===== config.mk =====
export PLATFORM = ihp-sg13g2
export DESIGN_NAME = fp_align_shift
export DESIGN_NICKNAME = d
export VERILOG_FILES = /design/src/rtl/fp16_pkg.sv /design/src/rtl/sticky_rshift1.sv /design/src/rtl/fp_align_shift.sv
export SDC_FILE = /design/constraint.sdc
export NUM_CORES = 1
export LEC_CHECK = 0
export ABC_CLOCK_PERIOD_IN_PS = 1250
export BUFFER_PORTS_ARGS = -buffer_cell sg13g2_buf_4
export CAP_MARGIN = 20
export CORE_MARGIN = 20
export CORE_UTILIZATION = 51
export DETAILED_ROUTE_END_ITERATION = 12
export GPL_ROUTABILITY_DRIVEN = 0
export PLACE_DENSITY = 0.92
export RECOVER_POWER = 25
export SLEW_MARGIN = 20
export SYNTH_ARGS = -nofsm -noshare
export SYNTH_HDL_FRONTEND = slang
export SYNTH_SLANG_ARGS = --single-unit

===== constraint.sdc =====
create_clock -name clk -period 1.25 [get_ports clk]
set_input_delay 0.25 -clock clk [delete_from_list [all_inputs] [get_ports clk]]
set_output_delay 0.25 -clock clk [all_outputs]
set_load 0.05 [all_outputs]

===== src/rtl/fp16_pkg.sv =====
// Shared constants and types for the FP16 add/subtract datapath.
package fp16_pkg;

  localparam int EXP_W     = 5;
  localparam int MANT_W    = 11;
  localparam int GRS_W     = 3;
  localparam int SAT_SHIFT = MANT_W + GRS_W;

  typedef enum logic [1:0] {
    IDLE,
    SHIFT,
    DONE
  } align_state_t;

endpackage


===== src/rtl/sticky_rshift1.sv =====
// One-bit logical right shift that folds the two lowest bits into a sticky LSB.
// The sticky OR is only active when FP_ALIGN_GRS_EN is defined.
module sticky_rshift1 #(
  parameter int W = 14
) (
  input  logic [W-1:0] i_data,
  output logic [W-1:0] o_data
);

`ifdef FP_ALIGN_GRS_EN
  localparam bit GRS_EN = 1'b1;
`else
  localparam bit GRS_EN = 1'b0;
`endif

  logic w_sticky;

  assign w_sticky = GRS_EN & (i_data[1] | i_data[0]);
  assign o_data   = {1'b0, i_data[W-1:2], w_sticky};

endmodule


===== src/rtl/fp_align_shift.sv =====
// FP16 mantissa alignment: swap by exponent, then shift the smaller mantissa
// one bit per clock. Guard/round/sticky tracking is enabled by FP_ALIGN_GRS_EN.
module fp_align_shift #(
  parameter int MANT_W = fp16_pkg::MANT_W,
  parameter int EXP_W  = fp16_pkg::EXP_W,
  parameter int DIFF_W = 8
) (
  input  logic                             clk,
  input  logic                             rst,
  input  logic                             in_valid,
  output logic                             in_ready,
  input  logic [DIFF_W-1:0]                exp_diff,
  input  logic                             a_ge_b,
  input  logic [EXP_W-1:0]                 exp_a,
  input  logic [EXP_W-1:0]                 exp_b,
  input  logic [MANT_W-1:0]                man_a,
  input  logic [MANT_W-1:0]                man_b,
  output logic                             out_valid,
  input  logic                             out_ready,
  output logic [EXP_W-1:0]                 exp_out,
  output logic [MANT_W+fp16_pkg::GRS_W-1:0] man_big,
  output logic [MANT_W+fp16_pkg::GRS_W-1:0] man_small,
  output logic                             swapped
);

  import fp16_pkg::*;

`ifdef FP_ALIGN_GRS_EN
  localparam bit GRS_EN = 1'b1;
`else
  localparam bit GRS_EN = 1'b0;
`endif

  localparam int W = MANT_W + GRS_W;
  localparam logic [W-1:0] SMALL_MASK =
    GRS_EN ? {W{1'b1}} : {{(W-GRS_W){1'b1}}, {GRS_W{1'b0}}};

  align_state_t      r_state;
  align_state_t      w_next;
  logic [DIFF_W-1:0] r_cnt;
  logic [EXP_W-1:0]  r_exp;
  logic [W-1:0]      r_big;
  logic [W-1:0]      r_small;
  logic              r_swapped;

  logic [MANT_W-1:0] w_big_man;
  logic [MANT_W-1:0] w_small_man;
  logic [W-1:0]      w_shifted;
  logic [W-1:0]      w_sat_small;
  logic              w_sat;
  logic              w_zero;

  assign w_big_man   = a_ge_b ? man_a : man_b;
  assign w_small_man = a_ge_b ? man_b : man_a;
  assign w_sat       = exp_diff >= DIFF_W'(W);
  assign w_zero      = exp_diff == '0;
  // A fully shifted-out operand leaves only its sticky bit behind.
  assign w_sat_small = {{(W-1){1'b0}}, GRS_EN & (|w_small_man)};

  sticky_rshift1 #(.W(W)) u_shift (
    .i_data (r_small),
    .o_data (w_shifted)
  );

  // NOTE: sequential state uses non-blocking assignments so every register
  // samples pre-edge values regardless of process evaluation order.
  always_ff @(posedge clk or posedge rst) begin
    if (rst) r_state <= IDLE;
    else     r_state <= w_next;
  end

  // NOTE: default assignment first so no path through the case leaves w_next
  // unassigned, which would otherwise infer a latch.
  always_comb begin
    w_next = r_state;
    case (r_state)
      IDLE:    if (in_valid) w_next = (w_sat || w_zero) ? DONE : SHIFT;
      SHIFT:   if (r_cnt <= DIFF_W'(1)) w_next = DONE;
      DONE:    if (out_ready) w_next = IDLE;
      default: w_next = IDLE;
    endcase
  end

  always_comb begin
    in_ready  = 1'b0;
    out_valid = 1'b0;
    case (r_state)
      IDLE:    in_ready  = 1'b1;
      DONE:    out_valid = 1'b1;
      default: ;
    endcase
  end

  always_ff @(posedge clk or posedge rst) begin
    if (rst) begin
      r_cnt     <= '0;
      r_exp     <= '0;
      r_big     <= '0;
      r_small   <= '0;
      r_swapped <= 1'b0;
    end else begin
      case (r_state)
        IDLE: begin
          if (in_valid) begin
            r_swapped <= ~a_ge_b;
            r_exp     <= a_ge_b ? exp_a : exp_b;
            r_big     <= {w_big_man, {GRS_W{1'b0}}};
            r_cnt     <= exp_diff;
            r_small   <= w_sat ? w_sat_small : {w_small_man, {GRS_W{1'b0}}};
          end
        end
        SHIFT: begin
          r_small <= w_shifted;
          r_cnt   <= r_cnt - DIFF_W'(1);
        end
        default: ;
      endcase
    end
  end

  assign exp_out   = r_exp;
  assign man_big   = r_big;
  assign man_small = r_small & SMALL_MASK;
  assign swapped   = r_swapped;

endmodule

==> impl_summary.md <==
Die
The vertical extent of the die is 126 microns. The I/O pin count is 81. The number of placement rows is 21. The overall die area is 0.0158 sq mm. In this run the standard cell core region covers 0.00678 sq mm. The flow inserted 0 tap cells. Once the floorplan was initialized, standard cells occupied 55.4% of the core. The horizontal die dimension is 126 microns.

Cells and area
The area growth from synthesis to layout is 33.8%. The number of nets in the finished design is 387. With fillers left out, the area of the finished cells amounts to 0.00502 sq mm. The filler cells instantiated in the layout total 316.

The number of antenna diodes in the final layout is 0. The fraction of final layout cells sized beyond drive strength 1 is 26.3%.

CTS
TritonCTS built the clock tree. The buffer count from post-CTS setup fixing is 0. The clock sink total is 38. The clock transition at the registers of the reported paths is 40 ps.

TritonCTS created 9 clock buffers. The clock passes through at most 2 buffers. The post-cts repair resize count is 0. The H-tree was split into 3 levels. Clock latency on the worst-skew pair, taken at its later pin, is 230 ps. The cell at the root of the clock tree is sg13g2_buf_4. The number of hold buffers added after CTS was 0.

Worst hold path
In this run the most critical hold path is launched from man_a[7]. The number of cells on the worst hold path is 3. The classification of the worst-slack hold path is input pin to flip-flop. The terminating pin of the worst hold path is man_big[10]$_DFFE_PP0P_.

Worst setup path
The nature of the critical path startpoint is a flip-flop. STA classifies the critical path endpoint as a flip-flop. The capturing point of the worst reg2reg path is r_small[9]$_DFFE_PP0P_. The setup check on the worst reg-to-reg path leaves a slack of 110 ps. The startpoint identified for the worst register-to-register timing path is r_state[0]$_DFFE_PP0P_. The number of cells on the worst reg-to-reg path is 5. In this run the worst path has a maximum fanout of 8. At the worst endpoint, the arrival time is 1240 ps. The critical path in this run is classified as flip-flop to flip-flop.

The data required time of the critical path is 1350 ps.

Drt
The first-pass iteration count of the detailed router is 4. The count of nets left with antenna violations once routing finished came out at 0. Using the TritonRoute via totals, the vias-per-cell ratio works out to 5.94. The routed wire length per instance is 26.1 microns.

The first routing iteration left 110 violations. The via count of the routed design is 2,033. The total routed wirelength is 8.94 mm. For this run, design rule violations remaining after detail routing come to 0.

GRT
The first global-routing pass estimated 13.9 mm of wire. The largest net degree at the start of global routing is 9. Across every metal layer, demand over resource in global routing totals 7.96%. The total congestion overflow after global routing is 0. The number of antenna violations at the first check in global routing is 0. The number of global-route vias before repair is 2,068.

STA
The maximum achievable frequency is 876 MHz. Between clock sinks in the finished design, the worst skew comes to 6.98 ps. The worst slew margin relative to its limit is 87.1%. The worst hold slack is 244 ps. Counting I/O delays and the setup requirement, the final critical path takes 1140 ps. Setup violations remaining at the end of the flow were counted as 0.

The setup total negative slack is 0 ps. The final number of max-transition violations was 0. The number of max-fanout violations in the final report is 0.

The total count of hold-check failures in the final report is 0. Setup repair after global routing left no endpoint under its margin. Of the available clock period, the critical path in the final layout requires 91.3%.

The pin slew with the least headroom to its limit is 323 ps.

Synth
In the synthesized netlist the dominant register cell turns out to be sg13g2_dfrbpq_1. The mean post-synth cell area is 15.5 sq um. The largest total area in the synthesized netlist belongs to sg13g2_dfrbpq_1.

After synthesis, the cell types taking the most area are sg13g2_dfrbpq_1 (50%), sg13g2_a21oi_1 (13%), sg13g2_nor2b_1 (7.2%). The post-synthesis instance area is 0.00376 sq mm. Counting flops and latches in the post-synthesis netlist gives 38. The number of distinct library cells after synthesis is 28. The count of synthesis-stage warnings from yosys is 1.

The top cell type by area accounts for 49.6% of the synthesized area. After synthesis, flip-flops and latches occupy 49.6% of the total area. The post-synthesis cell count is 242.

Power and ir drop
The total power per unit cell area is 786 mW/mm^2. The analysis attributes to cell leakage a power of 147 nW. Across the VDD grid, the largest voltage drop is 5.51 mV.

Placement
The post-detailed-placement half-perimeter wirelength is 7.32 mm. Port buffering added 74 buffers. Summing all placed instances gives a cell area of 0.00488 sq mm.

Run status
The run finished with clean final reports.

Run
The reported max-cap violation count is 0.
-- critical path: stages (launching register included) --
cell and delay, ps:
sg13g2_dfrbpq_1 220, sg13g2_buf_2 130, sg13g2_o21ai_1 290, sg13g2_buf_1 210, sg13g2_a22oi_1 110, sg13g2_o21ai_1 50
-- Yosys cell counts (all sizes together), types with 2 or more instances --
cell type and instances:
a21oi 53, a22oi 14, and2 2, buf 23, dfrbpq 38, inv 5
nand2 2, nand2b 4, nand3 4, nand4 4, nor2 24, nor2b 30
nor3 2, nor4 3, o21ai 26, or4 2
-- per-stage QoR --
stage / setup slack (ps) / utilization [%] / total power, mW / cells
6_report: 109 / 74.1 / 3.95 / 342
3_5_place_dp: 63.4 / 72.0 / 3.42 / 331
4_1_cts: 127 / 74.1 / 3.96 / 342
5_1_grt: 38.5 / 74.1 / 4.11 / 342
2_1_floorplan: 131 / - / 2.93 / 247
3_3_place_gp: 170 / 71.9 / 3.38 / 330
-- report_power, final --
group | total, mW | switching (mW) | internal, mW
registers | 2.22 | 0.179 | 2.04
logic | 1.19 | 0.734 | 0.452
clock network | 0.541 | 0.273 | 0.268
-- metal layers --
metal   wire length, microns  track usage (%)  up-vias  share of wire (%)
Metal3                  3900             12.7       33                 44
Metal4                   119                0        2                1.3
Metal5                     1                0        -              0.011
Metal1                     -                -     1074                  -
Metal2                  4920             20.1      924                 55
-- kinds of logic after synthesis --
group / synth area share, %
AO/OA/AOI/OAI: 23.9
buffers and inverters: 6.96
flip-flops: 49.6
other: 0.193
AND/OR/NAND/NOR: 18.9
multiplexers: 0.483
-- state kept, by name (all words and copies together) (netlist names) --
name and count:
swapped 1, r_small 11, r_state 2, exp_out 5, r_cnt 8, man_big 11
-- cell type report --
cell class	count	area [sq um]	area share (%)
timing repair buffer	107	1320	26.3
inverter	5	29.0	0.578
clock inverter	2	10.9	0.217
tie	6	43.5	0.867
sequential	38	1860	37.1
multi-input combinational	175	1630	32.4
clock buffer	9	131	2.60
-- worst max-delay path by stage --
stage / slack (ps) / cells after the start / start / endpoint
after global placement: 170 / 5 / r_state[0]$_DFFE_PP0P_ / r_small[11]$_DFFE_PP0P_
after detailed placement: 60 / 8 / in_valid / exp_out[3]$_DFFE_PP0P_
after CTS: 130 / 5 / r_state[0]$_DFFE_PP0P_ / r_small[9]$_DFFE_PP0P_
final: 110 / 5 / r_state[0]$_DFFE_PP0P_ / r_small[9]$_DFFE_PP0P_
after global routing: 40 / 7 / r_state[0]$_DFFE_PP0P_ / man_big[8]$_DFFE_PP0P_
after floorplan: 130 / 1 / rst / exp_out[0]$_DFFE_PP0P_
-- cell usage in the layout (no fill, tap or decap) --
cell type,instances
sg13g2_nor4_2,1
sg13g2_nand4_1,4
sg13g2_a221oi_1,1
sg13g2_nor2_1,23
sg13g2_nand2b_1,4
sg13g2_or4_1,2
sg13g2_a21o_1,1
sg13g2_nor2b_1,30
sg13g2_inv_2,1
sg13g2_nor2_2,1
sg13g2_buf_2,5
sg13g2_o21ai_1,26
sg13g2_and3_1,1
sg13g2_a21oi_1,53
sg13g2_nor4_1,2
sg13g2_mux2_1,1
sg13g2_nand2_1,2
sg13g2_dlygate4sd2_1,1
sg13g2_buf_4,82
sg13g2_and2_1,2
sg13g2_a22oi_1,14
sg13g2_tielo,6
sg13g2_buf_1,28
sg13g2_or2_1,1
sg13g2_nand3_1,4
sg13g2_nor3_1,2
sg13g2_dfrbpq_1,38
sg13g2_inv_1,6
Note: power is estimated with default switching activity, not from simulation.
